**src/rtl/uart_tx_param.sv**
```systemverilog
// rtl/uart_tx_param.sv - parametrised UART transmitter with transmit FIFO, optional parity and 1/2 stop bits
module uart_tx_param #(
    parameter int BAUD_DIV   = 10416,
    parameter int DATA_BITS  = 8,
    parameter int PARITY     = 0,
    parameter int STOP_BITS  = 1,
    parameter int FIFO_DEPTH = 4
) (
    input  logic                 clk,
    input  logic                 arst_n,
    input  logic                 tx_en,
    input  logic [DATA_BITS-1:0] tx_data,
    input  logic                 load,
    output logic                 tx_out,
    output logic                 tx_busy,
    output logic                 tx_done,
    output logic                 tx_full,
    output logic                 overflow
);

    localparam int AW = $clog2(FIFO_DEPTH);
    localparam int BW = (BAUD_DIV > 1) ? $clog2(BAUD_DIV) : 1;
    localparam int IW = $clog2(DATA_BITS);
    localparam logic [BW-1:0] BAUD_LAST = BW'(BAUD_DIV - 1);
    localparam logic [IW-1:0] DATA_LAST = IW'(DATA_BITS - 1);
    localparam logic [IW-1:0] STOP_LAST = IW'(STOP_BITS - 1);
    localparam logic          PAR_ODD   = (PARITY == 1);

    typedef enum logic [2:0] {S_IDLE, S_START, S_DATA, S_PARITY, S_STOP} state_t;

    state_t                 r_state, w_state_n;
    logic [BW-1:0]          r_baud, w_baud_n;
    logic [IW-1:0]          r_idx, w_idx_n;
    logic [DATA_BITS-1:0]   r_shift, w_shift_n;
    logic                   r_par, w_par_n;
    logic                   r_tx_out, r_done, r_overflow;
    logic                   w_done_n, w_line, w_pop, w_push, w_empty, w_full, w_bit_end;
    logic [AW:0]            r_wr_ptr, r_rd_ptr;
    logic [DATA_BITS-1:0]   r_mem [FIFO_DEPTH];
    logic [DATA_BITS-1:0]   w_head;

    // Extra pointer MSB distinguishes full from empty when the index bits match.
    assign w_empty   = (r_wr_ptr == r_rd_ptr);
    assign w_full    = (r_wr_ptr[AW] != r_rd_ptr[AW]) && (r_wr_ptr[AW-1:0] == r_rd_ptr[AW-1:0]);
    assign w_push    = load && !w_full;
    assign w_head    = r_mem[r_rd_ptr[AW-1:0]];
    assign w_bit_end = (r_baud == BAUD_LAST);

    always_ff @(posedge clk) begin
        if (w_push) begin
            r_mem[r_wr_ptr[AW-1:0]] <= tx_data;
        end
    end

    always_ff @(posedge clk or negedge arst_n) begin
        if (!arst_n) begin
            r_wr_ptr   <= '0;
            r_rd_ptr   <= '0;
            r_overflow <= 1'b0;
        end else begin
            if (w_push) r_wr_ptr <= r_wr_ptr + 1'b1;
            if (w_pop)  r_rd_ptr <= r_rd_ptr + 1'b1;
            r_overflow <= load && w_full;
        end
    end

    always_comb begin
        w_state_n = r_state;
        w_baud_n  = w_bit_end ? '0 : r_baud + 1'b1;
        w_idx_n   = r_idx;
        w_shift_n = r_shift;
        w_par_n   = r_par;
        w_pop     = 1'b0;
        w_done_n  = 1'b0;
        case (r_state)
            S_IDLE: begin
                w_baud_n = '0;
                if (!w_empty && tx_en) begin
                    w_pop     = 1'b1;
                    w_state_n = S_START;
                end
            end
            S_START: begin
                if (w_bit_end) begin
                    w_state_n = S_DATA;
                    w_idx_n   = '0;
                end
            end
            S_DATA: begin
                if (w_bit_end) begin
                    if (r_idx == DATA_LAST) begin
                        w_idx_n   = '0;
                        w_state_n = (PARITY != 0) ? S_PARITY : S_STOP;
                    end else begin
                        w_idx_n   = r_idx + 1'b1;
                        w_shift_n = r_shift >> 1;
                    end
                end
            end
            S_PARITY: begin
                if (w_bit_end) begin
                    w_state_n = S_STOP;
                    w_idx_n   = '0;
                end
            end
            S_STOP: begin
                if (w_bit_end) begin
                    if (r_idx == STOP_LAST) begin
                        w_done_n  = 1'b1;
                        w_idx_n   = '0;
                        if (!w_empty && tx_en) begin
                            w_pop     = 1'b1;
                            w_state_n = S_START;
                        end else begin
                            w_state_n = S_IDLE;
                        end
                    end else begin
                        w_idx_n = r_idx + 1'b1;
                    end
                end
            end
            default: w_state_n = S_IDLE;
        endcase
        if (w_pop) begin
            w_shift_n = w_head;
            w_par_n   = (^w_head) ^ PAR_ODD;
            w_baud_n  = '0;
        end
    end

    // The line level is derived from the next state so tx_out is registered without an extra bit of lag.
    always_comb begin
        w_line = 1'b1;
        case (w_state_n)
            S_START:  w_line = 1'b0;
            S_DATA:   w_line = w_shift_n[0];
            S_PARITY: w_line = w_par_n;
            default:  w_line = 1'b1;
        endcase
    end

    always_ff @(posedge clk or negedge arst_n) begin
        if (!arst_n) begin
            r_state  <= S_IDLE;
            r_baud   <= '0;
            r_idx    <= '0;
            r_shift  <= '0;
            r_par    <= 1'b0;
            r_tx_out <= 1'b1;
            r_done   <= 1'b0;
        end else begin
            r_state  <= w_state_n;
            r_baud   <= w_baud_n;
            r_idx    <= w_idx_n;
            r_shift  <= w_shift_n;
            r_par    <= w_par_n;
            r_tx_out <= w_line;
            r_done   <= w_done_n;
        end
    end

    assign tx_out   = r_tx_out;
    assign tx_busy  = (r_state != S_IDLE);
    assign tx_done  = r_done;
    assign tx_full  = w_full;
    assign overflow = r_overflow;

endmodule
```
**config.mk**
```make
export PLATFORM = asap7
export DESIGN_NAME = uart_tx_param
export DESIGN_NICKNAME = d
export VERILOG_FILES = /design/src/rtl/uart_tx_param.sv
export SDC_FILE = /design/constraint.sdc
export NUM_CORES = 1
export LEC_CHECK = 0
export ABC_AREA = 1
export BUFFER_PORTS_ARGS = -buffer_cell BUFx2_ASAP7_75t_R
export CORE_MARGIN = 1
export CORE_UTILIZATION = 28
export CORNER = TC
export CTS_CLUSTER_SIZE = 10
export DETAILED_ROUTE_END_ITERATION = 16
export SYNTH_ARGS = -nofsm -noshare
export SYNTH_HDL_FRONTEND = slang
export SYNTH_SLANG_ARGS = --single-unit
```
**constraint.sdc**
```tcl
# times in ps, capacitances in fF
create_clock -name clk -period 280 [get_ports clk]
set_input_delay 28 -clock clk [delete_from_list [all_inputs] [get_ports clk]]
set_output_delay 28 -clock clk [all_outputs]
set_load 1 [all_outputs]
```
# Word level (Yosys, flattened, before mapping)
# Memories as Yosys holds them, arrays and structs flattened.
# Cells that the tools add are included.
# classes
n_addsub	4
n_mux	33
n_eq_ne	16
reduce_logical	16
# ops
op	count
$mux 14	3
$mux 3	12
$mux 8	4
$pmux 3 s5	1
$add 14x1->14 const B	1
$eq 14x14->1 const B	1
$eq 3x2->1 const B	4
$mux 1	10
$add 3x1->3 const B	3
$pmux 3 s3	1
$reduce_xor 8->1	1
$eq 3x1->1 const B	2
$eq 3x3->1 const B	2
$logic_not 3->1	2
$ne 2x2->1 const B	3
$reduce_bool 3->1	2
$logic_and 1x1->1	4
$reduce_and 4->1	1
$reduce_bool 2->1	2
$eq 3x3->1	1
$pmux 1 s3	1
$reduce_and 3->1	1
$eq 2x2->1	1
$logic_not 1->1	2
other kinds (4)	4
# word_totals
output_inout_bits	5
elab_cells	81
memories	1
in_bits	12
ff_bits	38
ram_bits	32
# memory_table
memory	depth	word_bits	rd	rd_ports_with_merged_regs	wr	line_no	text
r_mem	4	8	1	0	1	39	logic [DATA_BITS-1:0] r_mem [FIFO_DEPTH];

# Logic depth before layout (Yosys ltp)
# Gate-level depths: netlist of the first run.
# depth
word_depth	9
depth_mapped	11
depth_no_buf	10

# Worst setup path after synthesis of the first run
# OpenSTA, ideal clock, no wires.
# synth_path
kind	reg-to-reg
startpoint	register r_rd_ptr[0]
endpoint	register r_rd_ptr[2]
synth_period_minus_slack_ps	311.7
t_required_ps	261.1
arrival_ps	292.9
setup_ps	18.9
stages_incl_launch_ff	10
n_path_buf	2
slack_ps	-31.7
path_cell_list	DFFASRHQNx1 > BUFx12f > XOR2x1 > NOR2x1 > NAND2x1 > AND3x1 > AOI21x1 > BUFx6f > OR3x1 > XOR2x2
# synth_between
elab_chain_len	7
word_cells_on_any_way	8
classes_between	1 x add/sub; 1 x eq/ne; 4 x mux; 2 x reduce/logical
# synth_lines
item	line_no	text
from (decl)	38	logic [AW:0] r_wr_ptr, r_rd_ptr;
from (signal assigned)	62	if (w_pop) r_rd_ptr <= r_rd_ptr + 1'b1;
$eq 3x3->1	43	assign w_empty = (r_wr_ptr == r_rd_ptr);
$logic_not 1->1	78, 111	
$logic_and 1x1->1	78, 111	
$mux 1	78, 111	
$mux 1	108	if (r_idx == STOP_LAST) begin
$mux 1	107	if (w_bit_end) begin
$pmux 1 s2	75	case (r_state)
# Several ways; a longest one is shown, not always the timed one.
# A chain may end at the register's enable or synchronous reset.

# Worst setup path after layout of the first run
# Ends and elaborated chain as after synthesis.

==> results.py, run 1 <==
metrics = {
    "job": {
        "maxCapViolCount": 0,
    },
    "timing": {
        "finalSetupViolCount": 52,
        "tns_ps": -773,
        "maxSlewHeadroom_pct": 46.2,
        "skew_ps": 4.58,
        "unrepaired_setup_endpoints_after_global_routing": "yes",
        "worst_slack_ps": -33.5,
        "hold_violations": 0,
        "finalCriticalPeriod_ps": 313,
        "period_share_pct": 112,
        "final-max-slew-violation-count": 0,
        "max_slew.worst_pin.slew_ps": 172,
        "fmax_ghz": 3.19,
    },
    "setup_path": {
        "worst_r2r_startpoint": "r_rd_ptr[0]",
        "regToRegEndpoint": "r_rd_ptr[2]",
        "reg2reg_slack_ps": -33,
        "startpoint_type": "register",
        "worst_r2r_path_depth": 9,
        "path_max_fanout": 7,
        "cp.arrival_ps": 362,
        "end_kind": "register",
        "required_ps": 328,
        "path_class": "reg2reg",
    },
    "clock_tree": {
        "cts_tree": "done",
        "cts.sink_count": 70,
        "clk_path_buf_depth": 2,
        "insertion_delay_ps": 64,
        "cts-root-buf": "BUFx4_ASAP7_75t_R",
        "clkSlewWorstSetupHoldPaths_ps": 25,
        "cts_made_buffers": 9,
        "ctsHtreeMaxLevel": 3,
    },
    "logic_synthesis": {
        "synthCells": 397,
        "yosys.area.top_type_share_pct": 26.3,
        "synth.yosys.warnings": 1,
        "syn_area_um2": 54.7,
        "netlist-cell-type-count": 31,
        "synth.ff_latch_count": 70,
        "ys_async_sr_fraction_pct": 54.3,
        "synth_area_leaders": "DFFASRHQNx1_ASAP7_75t_R 26%, DFFHQNx1_ASAP7_75t_R 17%, NOR2x1_ASAP7_75t_R 15%",
        "dominantRegCellSynth": "DFFASRHQNx1_ASAP7_75t_R",
        "synth_common_cells": "91 x NOR2x1_ASAP7_75t_R, 40 x AO21x1_ASAP7_75t_R, 38 x DFFASRHQNx1_ASAP7_75t_R",
        "avg_inst_size_synth_um2": 0.138,
        "synth.yosys.seq_area_share_pct": 43.4,
        "post_synth_top_area_cell": "DFFASRHQNx1_ASAP7_75t_R",
        "post-synth-top-count-cell": "NOR2x1_ASAP7_75t_R",
    },
    "global_route": {
        "busiest_layer": "M2",
        "maximum_number_of_pins_on_one_net_before_global_route_repair": 39,
        "m2_capacity_usage_during_global_routing_pct": 11.2,
        "groute.layer.m4.usage_pct": 1.71,
        "grt_use_total_pct": 5.09,
        "grt_remaining_overflow": 0,
        "global_route_wire_length_before_repair_um": 1690,
        "grt_use_m3_pct": 10.6,
        "first_global_vias": 3636,
    },
    "die": {
        "starting_density_pct": 28.5,
        "coreArea_um2": 192,
        "die_extent_in_x_um": 16.0,
        "design.die.area_um2": 255,
        "rows": 51,
        "io_pins": 17,
        "fp.dieH_um": 16.0,
    },
    "detailed_routing": {
        "antenna_left": 0,
        "drt-initial-drc-count": 48,
        "drt_pass1_iterations": 3,
        "num_vias": 3748,
        "drt_wl_total_um": 1040,
        "post_detailed_route_drc_marker_count": 0,
        "viasPerCell": 5.86,
        "drt-wirelength-per-cell_um": 1.63,
    },
    "placed_design": {
        "detailedPlacementHpwl_um": 672,
        "dpl.cell_count": 588,
        "place_worst_setup_slack_ps": -35.5,
        "io_buffer_count": 16,
        "placer_congestion": 0.555,
    },
    "layout": {
        "syn2layout_area_growth_pct": 31.0,
        "fill_cells": 920,
        "final_net_count": 545,
        "layout-drive-gt1-share_pct": 35.9,
        "finish.cell_count_without_fillers": 640,
        "diodes": 0,
    },
    "pwr": {
        "p_per_area_nw_per_um2": 25800,
        "ir_worst_vdd_v": 0.00584,
        "leakage_power_summed_over_all_cells_nw": 61.3,
    },
    "outcome": {
        "violations": "setup timing",
        "status": "finished, violations left",
    },
    "hold_path": {
        "hold_path_startpoint": "tx_data[2]",
        "hold_depth": 3,
        "min_to": "r_mem[3][2]",
        "hold_path_class": "in2reg",
    },
}
## worst max-delay path by stage
stage	startpoint	to	slack, ps	depth (start not counted)
finish	r_rd_ptr[0]	r_rd_ptr[2]	-33	9
global route	r_rd_ptr[0]	r_rd_ptr[2]	-41	9
CTS	r_rd_ptr[0]	r_rd_ptr[2]	-31	9
detailed placement	r_rd_ptr[0]	tx_out	-36	10
global placement	r_rd_ptr[0]	tx_out	-32	10
floorplan	r_rd_ptr[0]	r_rd_ptr[2]	-32	9
## metrics by stage
stage,hold WS [ps],utilization [%],total power (W),cell area [um2]
2_1_floorplan,1.33,-,0.00132,56.4
3_3_place_gp,54.1,32.9,0.00143,63.1
3_5_place_dp,54.0,32.9,0.00143,63.1
4_1_cts,1.62,36.6,0.00182,70.3
5_1_grt,0.453,37.4,0.00192,71.7
6_report,3.70,37.4,0.00185,71.7
## cell usage in the layout (no fill, tap or decap), types with 2 or more instances in the layout
cell                     instances
AOI21x1_ASAP7_75t_R              4
AND3x4_ASAP7_75t_R               3
OR4x1_ASAP7_75t_R                2
NOR2x2_ASAP7_75t_R              22
BUFx4_ASAP7_75t_R                9
AOI22x1_ASAP7_75t_R              4
INVx5_ASAP7_75t_R                2
BUFx6f_ASAP7_75t_R              13
INVx1_ASAP7_75t_R               32
BUFx24_ASAP7_75t_R               3
XOR2x2_ASAP7_75t_R              10
NOR2x1_ASAP7_75t_R              69
OAI21x1_ASAP7_75t_R             25
OR3x1_ASAP7_75t_R                8
AO21x1_ASAP7_75t_R              40
XNOR2x2_ASAP7_75t_R              4
TIEHIx1_ASAP7_75t_R             38
BUFx2_ASAP7_75t_R               27
OA21x2_ASAP7_75t_R              11
NAND2x1_ASAP7_75t_R             25
BUFx3_ASAP7_75t_R               57
NAND3x1_ASAP7_75t_R              4
AND2x2_ASAP7_75t_R              13
BUFx12f_ASAP7_75t_R              4
DFFHQNx1_ASAP7_75t_R            32
INVx2_ASAP7_75t_R                6
AND3x1_ASAP7_75t_R              16
DFFASRHQNx1_ASAP7_75t_R         38
AND4x1_ASAP7_75t_R               5
## kinds of logic (layout without fill, tap and decap cells)
family / Yosys count / in the layout / share of synthesized area (%)
XOR/XNOR: 15 / 15 / 4.42
AO/OA/AOI/OAI: 86 / 86 / 16.1
buffers and inverters: 53 / 157 / 7.49
flip-flops: 70 / 70 / 43.4
other: 1 / 38 / 0.0799
AND/OR/NAND/NOR: 172 / 172 / 28.5
## registers in the layout (all words and copies together) (netlist names)
name,cells
r_rd_ptr,3
r_shift,8
tx_out,1
r_state,3
tx_done,1
overflow,1
r_baud,14
r_idx,3
r_par,1
r_mem,32
r_wr_ptr,3
## layer usage
layer | routed length (um) | vias to the layer above
M6 | 0 | 0
M2 | 426 | 2102
M4 | 57 | 15
M1 | - | 1513
M3 | 543 | 118
M7 | 0 | -
M5 | 17 | 0
## where the power goes
group	internal, W	total [W]	switching [W]	leakage, nW
clock network	0.000177	0.000295	0.000118	3.71
registers	0.000466	0.000577	0.000111	13.5
logic	0.000533	0.000981	0.000448	44.1
total	0.00117	0.00185	0.000677	61.3
## final cells by class
type                    count  area (um2)  area share [%]
flip-flops and latches     70        23.7            33.1
tie cells                  38        1.66            2.32
inverters                  40        1.94            2.70
well taps                 102        2.97            4.15
clock inverters             3       0.496           0.691
clock buffers              13        2.35            3.27
repair buffers            101        9.90            13.8
multi-input cells         273        28.6            39.9
## critical path, stage by stage (launching register included)
cell,delay [ps]
DFFASRHQNx1_ASAP7_75t_R,67
BUFx6f_ASAP7_75t_R,25
XOR2x1_ASAP7_75t_R,22
NOR2x1_ASAP7_75t_R,16
NAND2x1_ASAP7_75t_R,23
AND3x1_ASAP7_75t_R,31
AOI21x1_ASAP7_75t_R,16
BUFx6f_ASAP7_75t_R,27
OR3x1_ASAP7_75t_R,33
XOR2x2_ASAP7_75t_R,35
## what timing repair did
item | CTS | global route
setup buffers | 13 | 4
endpoints found under the setup margin | 56 | 59
cloned | 7 | 1
hold endpoints to repair | 70 | 1
pin swaps | 18 | 15
hold buffers | 11 | 1
resized for setup | 36 | 19
No activity file was read; power rests on OpenSTA's default activity.
==> run 2, diff against run 1 <==
--- a/config.mk
+++ b/config.mk
@@ -7,11 +7,14 @@
 export LEC_CHECK = 0
 export ABC_AREA = 1
 export BUFFER_PORTS_ARGS = -buffer_cell BUFx2_ASAP7_75t_R
+export CELL_PAD_IN_SITES_DETAIL_PLACEMENT = 1
+export CELL_PAD_IN_SITES_GLOBAL_PLACEMENT = 2
 export CORE_MARGIN = 1
-export CORE_UTILIZATION = 28
+export CORE_UTILIZATION = 38
 export CORNER = TC
 export CTS_CLUSTER_SIZE = 10
 export DETAILED_ROUTE_END_ITERATION = 16
+export PLACE_DENSITY_LB_ADDON = 0.1
 export SYNTH_ARGS = -nofsm -noshare
 export SYNTH_HDL_FRONTEND = slang
 export SYNTH_SLANG_ARGS = --single-unit
==> results.py, run 2 (synthesized netlist as in run 1, its figures left out) <==
metrics = {
    "outcome": {
        "status": "finished, violations left",
        "violations": "setup timing",
    },
    "pwr": {
        "pwr-share-comb_pct": 56.9,
        "leakage_power_summed_over_all_cells_nw": 60.4,
        "switching_share_pct": 37.8,
        "power_switching_w": 0.000671,
        "power_frac_seq_pct": 32.7,
        "p_per_area_nw_per_um2": 25100,
        "clock_power_share_pct": 10.4,
        "ir_worst_vdd_v": 0.00498,
        "power_report.internal_total_w": 0.00110,
    },
    "timing": {
        "hold_violations": 0,
        "finalSetupViolCount": 53,
        "fmax_ghz": 3.22,
        "unrepaired_setup_endpoints_after_global_routing": "yes",
        "skew_ps": 3.78,
        "finalCriticalPeriod_ps": 311,
        "worst_slack_ps": -30.9,
        "period_share_pct": 111,
        "max_slew.worst_pin.slew_ps": 178,
        "maxSlewHeadroom_pct": 44.5,
        "final-max-slew-violation-count": 0,
        "tns_ps": -612,
    },
    "detailed_routing": {
        "drt_wl_total_um": 1070,
        "drt-wirelength-per-cell_um": 1.69,
        "antenna_left": 0,
        "num_vias": 3653,
        "drt-initial-drc-count": 60,
        "drt_pass1_iterations": 4,
        "post_detailed_route_drc_marker_count": 0,
        "viasPerCell": 5.80,
    },
    "die": {
        "fp.dieH_um": 14.0,
        "die_extent_in_x_um": 14.0,
        "starting_density_pct": 38.6,
        "rows": 44,
        "coreArea_um2": 142,
        "design.die.area_um2": 196,
        "io_pins": 17,
    },
    "setup_path": {
        "end_kind": "register",
        "startpoint_type": "register",
        "cp.arrival_ps": 358,
        "path_class": "reg2reg",
        "cp-startpoint": "r_rd_ptr[0]",
        "worst_r2r_startpoint": "r_rd_ptr[0]",
        "path_max_fanout": 4,
        "required_ps": 327,
    },
    "global_route": {
        "busiest_layer": "M3",
        "groute.layer.m4.usage_pct": 1.81,
        "grt_use_total_pct": 7.24,
        "grt_remaining_overflow": 0,
        "global_route_wire_length_before_repair_um": 1750,
        "grt_use_m3_pct": 15.6,
        "first_global_vias": 3644,
        "m2_capacity_usage_during_global_routing_pct": 15.0,
        "maximum_number_of_pins_on_one_net_before_global_route_repair": 39,
    },
    "layout": {
        "finish.cell_count_without_fillers": 630,
        "largest_register_ffs": 32,
        "fill_cells": 975,
        "multi_input_area_um2": 29.0,
        "syn2layout_area_growth_pct": 29.1,
        "final_net_count": 550,
        "most-common-layout-cells": "64 x NOR2x1_ASAP7_75t_R, 63 x BUFx3_ASAP7_75t_R, 40 x AO21x1_ASAP7_75t_R",
        "layout.cells.most_common": "NOR2x1_ASAP7_75t_R",
        "diodes": 0,
        "layout-drive-gt1-share_pct": 37.5,
        "sequential_cell_area_in_the_final_layout_um2": 23.7,
    },
    "clock_tree": {
        "ctsHtreeMaxLevel": 3,
        "cts-root-buf": "BUFx4_ASAP7_75t_R",
        "clkSlewWorstSetupHoldPaths_ps": 22,
        "cts_tree": "done",
        "cts.sink_count": 70,
        "clk_path_buf_depth": 2,
        "insertion_delay_ps": 64,
        "cts_made_buffers": 9,
    },
    "hold_path": {
        "hold_path_class": "in2reg",
        "hold_path_startpoint": "tx_data[7]",
    },
    "job": {
        "maxCapViolCount": 0,
    },
    "placed_design": {
        "dpl.cell_count": 582,
        "io_buffer_count": 16,
        "detailedPlacementHpwl_um": 729,
        "placer_congestion": 0.512,
    },
}
## run 2: changes by cell type in the layout (fill, tap and decap cells not counted), moves of 2 or more
cell	change
BUFx24_ASAP7_75t_R	-3
NOR2x2_ASAP7_75t_R	+5
NOR2x1_ASAP7_75t_R	-5
BUFx3_ASAP7_75t_R	+6
BUFx4_ASAP7_75t_R	+2
## run 2: power by group through the flow
stage / registers, W / clock network [W] / logic (W)
after global placement: 0.000573 / 0 / 0.000883
after floorplan: 0.000569 / 0 / 0.000747
after CTS: 0.000573 / 0.000189 / 0.000989
after global routing: 0.000588 / 0.000200 / 0.00106
after detailed placement: 0.000572 / 0 / 0.000892
final: 0.000580 / 0.000184 / 0.00101
## run 2: per-layer routing
layer,up-vias,wire length [um]
M5,0,27
M2,2026,417
M1,1523,-
M3,82,579
M6,0,0
M7,-,0
M4,22,43
## run 2: through the flow
step	area [um2]	util (%)	power [W]	worst slack (ps)	hold WS, ps
after floorplan	56.4	-	0.00132	-31.7	1.33
after global placement	63.3	44.6	0.00146	-34.0	53.1
after detailed placement	63.3	44.6	0.00146	-39.7	53.7
after CTS	69.0	48.7	0.00175	-36.9	2.66
after global routing	70.7	49.8	0.00185	-45.1	0.254
final	70.7	49.8	0.00177	-30.9	5.28
## run 2: worst max-delay path: stages, from the launching register on
cell,delay (ps)
DFFASRHQNx1_ASAP7_75t_R,62
BUFx3_ASAP7_75t_R,23
XOR2x1_ASAP7_75t_R,20
NOR2x1_ASAP7_75t_R,18
NAND2x1_ASAP7_75t_R,24
AND3x1_ASAP7_75t_R,33
AOI21x1_ASAP7_75t_R,20
BUFx3_ASAP7_75t_R,27
OR3x1_ASAP7_75t_R,31
XOR2x2_ASAP7_75t_R,34
## run 2: area by class of cell
| cell class | count | share of cell area [%] |
|---|---|---|
| Clock buffer | 13 | 1.86 |
| Tap cell | 88 | 3.63 |
| Clock inverter | 2 | 0.206 |
| Timing Repair Buffer | 106 | 14.6 |
| Tie cell | 38 | 2.35 |
| Sequential cell | 70 | 33.6 |
| Inverter | 40 | 2.77 |
| Multi-Input combinational cell | 273 | 41.0 |
## run 2: worst paths after layout
| check | to | slack [ps] | depth (start not counted) |
|---|---|---|---|
| setup / recovery | r_rd_ptr[2] | -31 | 9 |
| hold / removal | r_mem[2][7] | 5 | 3 |
| setup reg to reg | r_rd_ptr[2] | -31 | 9 |
| hold reg to reg | r_shift[1] | 58 | 1 |
| max in group asynchronous | tx_out | 191 | 2 |
| min in group asynchronous | r_idx[1] | 8 | 2 |
## run 2: timing repair
action                                  in CTS  in global routing
resized for setup                           51                 16
endpoints found under the setup margin      58                 58
setup buffers                                6                  9
cloned                                       7                  0
pin swaps                                   22                  9
hold buffers                                11                  0
endpoints found under the hold margin       70                  0
==> run 3, diff against run 2 <==
--- a/config.mk
+++ b/config.mk
@@ -7,7 +7,7 @@
 export LEC_CHECK = 0
 export ABC_AREA = 1
 export BUFFER_PORTS_ARGS = -buffer_cell BUFx2_ASAP7_75t_R
-export CELL_PAD_IN_SITES_DETAIL_PLACEMENT = 1
+export CELL_PAD_IN_SITES_DETAIL_PLACEMENT = 2
 export CELL_PAD_IN_SITES_GLOBAL_PLACEMENT = 2
 export CORE_MARGIN = 1
 export CORE_UTILIZATION = 38
==> results.py, run 3 (synthesized netlist as in run 1, its figures left out) <==
metrics = {
    "placed_design": {
        "dpl.cell_count": 582,
        "detailedPlacementHpwl_um": 792,
        "placer_congestion": 0.512,
        "io_buffer_count": 16,
        "place_worst_setup_slack_ps": -39.7,
    },
    "layout": {
        "finish.cell_count_without_fillers": 630,
        "most-common-layout-cells": "60 x NOR2x1_ASAP7_75t_R, 60 x BUFx3_ASAP7_75t_R, 40 x AO21x1_ASAP7_75t_R",
        "layout-drive-gt1-share_pct": 38.4,
        "final_util_pct": 50.3,
        "diodes": 0,
        "largest_register_ffs": 32,
        "final_net_count": 549,
        "syn2layout_area_growth_pct": 30.3,
    },
    "detailed_routing": {
        "drt_pass1_iterations": 3,
        "drt-wirelength-per-cell_um": 1.88,
        "m3RoutedLength_um": 658,
        "m2Wirelength_um": 466,
        "num_vias": 3740,
        "post_detailed_route_drc_marker_count": 0,
        "drt-initial-drc-count": 64,
        "antenna_left": 0,
        "drt_wl_total_um": 1190,
        "viasPerCell": 5.94,
        "wl_m4_um": 34,
    },
    "outcome": {
        "violations": "setup timing",
        "status": "finished, violations left",
    },
    "pwr": {
        "ir_worst_vdd_v": 0.00528,
        "power_report.internal_total_w": 0.00112,
        "switching_share_pct": 38.5,
        "p_per_area_nw_per_um2": 25500,
        "clock_power_share_pct": 10.5,
        "power_switching_w": 0.000700,
        "leakage_power_summed_over_all_cells_nw": 61.4,
        "power_frac_seq_pct": 32.0,
        "pwr-share-comb_pct": 57.4,
    },
    "timing": {
        "worst_slack_ps": -35.0,
        "max_slew.worst_pin.slew_ps": 183,
        "tns_ps": -895,
        "fmax_ghz": 3.18,
        "unrepaired_setup_endpoints_after_global_routing": "yes",
        "finalSetupViolCount": 55,
        "period_share_pct": 112,
        "skew_ps": 4.55,
        "final-max-slew-violation-count": 0,
        "hold_violations": 0,
        "maxSlewHeadroom_pct": 42.8,
        "finalCriticalPeriod_ps": 315,
    },
    "setup_path": {
        "cp.arrival_ps": 362,
        "path_max_fanout": 5,
        "end_kind": "register",
        "path_class": "reg2reg",
        "required_ps": 327,
        "startpoint_type": "register",
    },
    "die": {
        "io_pins": 17,
        "design.die.area_um2": 196,
        "starting_density_pct": 38.6,
        "coreArea_um2": 142,
        "rows": 44,
        "die_extent_in_x_um": 14.0,
        "fp.dieH_um": 14.0,
    },
    "hold_path": {
        "hold_path_class": "in2reg",
    },
    "global_route": {
        "grt_remaining_overflow": 0,
        "global_route_wire_length_before_repair_um": 1910,
        "grt_use_total_pct": 7.91,
        "first_global_vias": 3868,
        "maximum_number_of_pins_on_one_net_before_global_route_repair": 39,
    },
    "clock_tree": {
        "clk_path_buf_depth": 2,
        "cts_tree": "done",
        "clkSlewWorstSetupHoldPaths_ps": 24,
        "insertion_delay_ps": 64,
        "cts.sink_count": 70,
        "cts_made_buffers": 9,
        "cts-root-buf": "BUFx4_ASAP7_75t_R",
        "ctsHtreeMaxLevel": 3,
    },
    "job": {
        "maxCapViolCount": 0,
    },
}
==> run 3: cell types whose count changed in the layout (fill, tap and decap cells not counted), moves of 2 or more <==
cell | previous run | this run
BUFx3_ASAP7_75t_R | 63 | 60
INVx3_ASAP7_75t_R | 2 | 4
NOR2x2_ASAP7_75t_R | 27 | 31
BUFx12f_ASAP7_75t_R | 4 | 6
NOR2x1_ASAP7_75t_R | 64 | 60
==> run 3: what timing repair did <==
item	CTS	global route
pin swaps	14	14
cloned	7	0
hold buffers	11	0
setup buffers	11	6
setup endpoints to repair	59	58
hold endpoints to repair	68	0
resized for setup	53	25
==> run 3: through the flow <==
stage | area [um2] | power, W | hold slack (ps)
after floorplan | 56.4 | 0.00132 | 1.33
after detailed placement | 63.3 | 0.00147 | 53.7
final | 71.3 | 0.00182 | 4.38
after global routing | 71.3 | 0.00189 | 0.399
after global placement | 63.3 | 0.00146 | 53.1
after CTS | 69.5 | 0.00177 | 1.80
==> run 3: cell type report <==
class                      count  area (um2)
sequential                    70        23.7
clock buffer                  13        1.33
inverter                      40        1.98
timing repair buffer         105        10.6
tap                           88        2.57
tie                           38        1.66
clock inverter                 3       0.219
fill                         934        70.5
multi-input combinational    273        29.2
==> run 3: path summary, 6_finish.rpt <==
path	startpoint	cells after the start	endpoint	slack, ps
max reg2reg	r_rd_ptr[1]	8	r_rd_ptr[2]	-35
min in group asynchronous	arst_n	2	r_idx[1]	8
max in group asynchronous	arst_n	2	tx_out	187
max	r_rd_ptr[1]	8	r_rd_ptr[2]	-35
min reg2reg	r_shift[2]	1	r_shift[2]	58
min	tx_data[2]	3	r_mem[2][2]	4
==> run 3: power by group through the flow <==
stage | sequential, W | combinational (W) | clock (W)
6_report | 0.000583 | 0.00105 | 0.000192
5_1_grt | 0.000592 | 0.00110 | 0.000205
4_1_cts | 0.000575 | 0.00100 | 0.000195
3_5_place_dp | 0.000572 | 0.000898 | 0
3_3_place_gp | 0.000573 | 0.000883 | 0
2_1_floorplan | 0.000569 | 0.000747 | 0
==> run 3: per-layer routing <==
metal	GRT usage, %	vias up	part of all wire [%]
M3	18.0	75	55
M7	0	-	0
M2	15.8	2119	39
M1	-	1522	-
M6	0	0	0
M4	1.67	24	2.9
M5	2.63	0	2.3
==> run 3: worst max-delay path, cell delays in order, from the launching register on <==
cell	delay, ps
DFFASRHQNx1_ASAP7_75t_R	69
XOR2x2_ASAP7_75t_R	41
NOR2x1_ASAP7_75t_R	14
NAND2x1_ASAP7_75t_R	24
AND3x1_ASAP7_75t_R	32
AOI21x1_ASAP7_75t_R	21
BUFx3_ASAP7_75t_R	29
OR3x1_ASAP7_75t_R	31
XOR2x2_ASAP7_75t_R	35
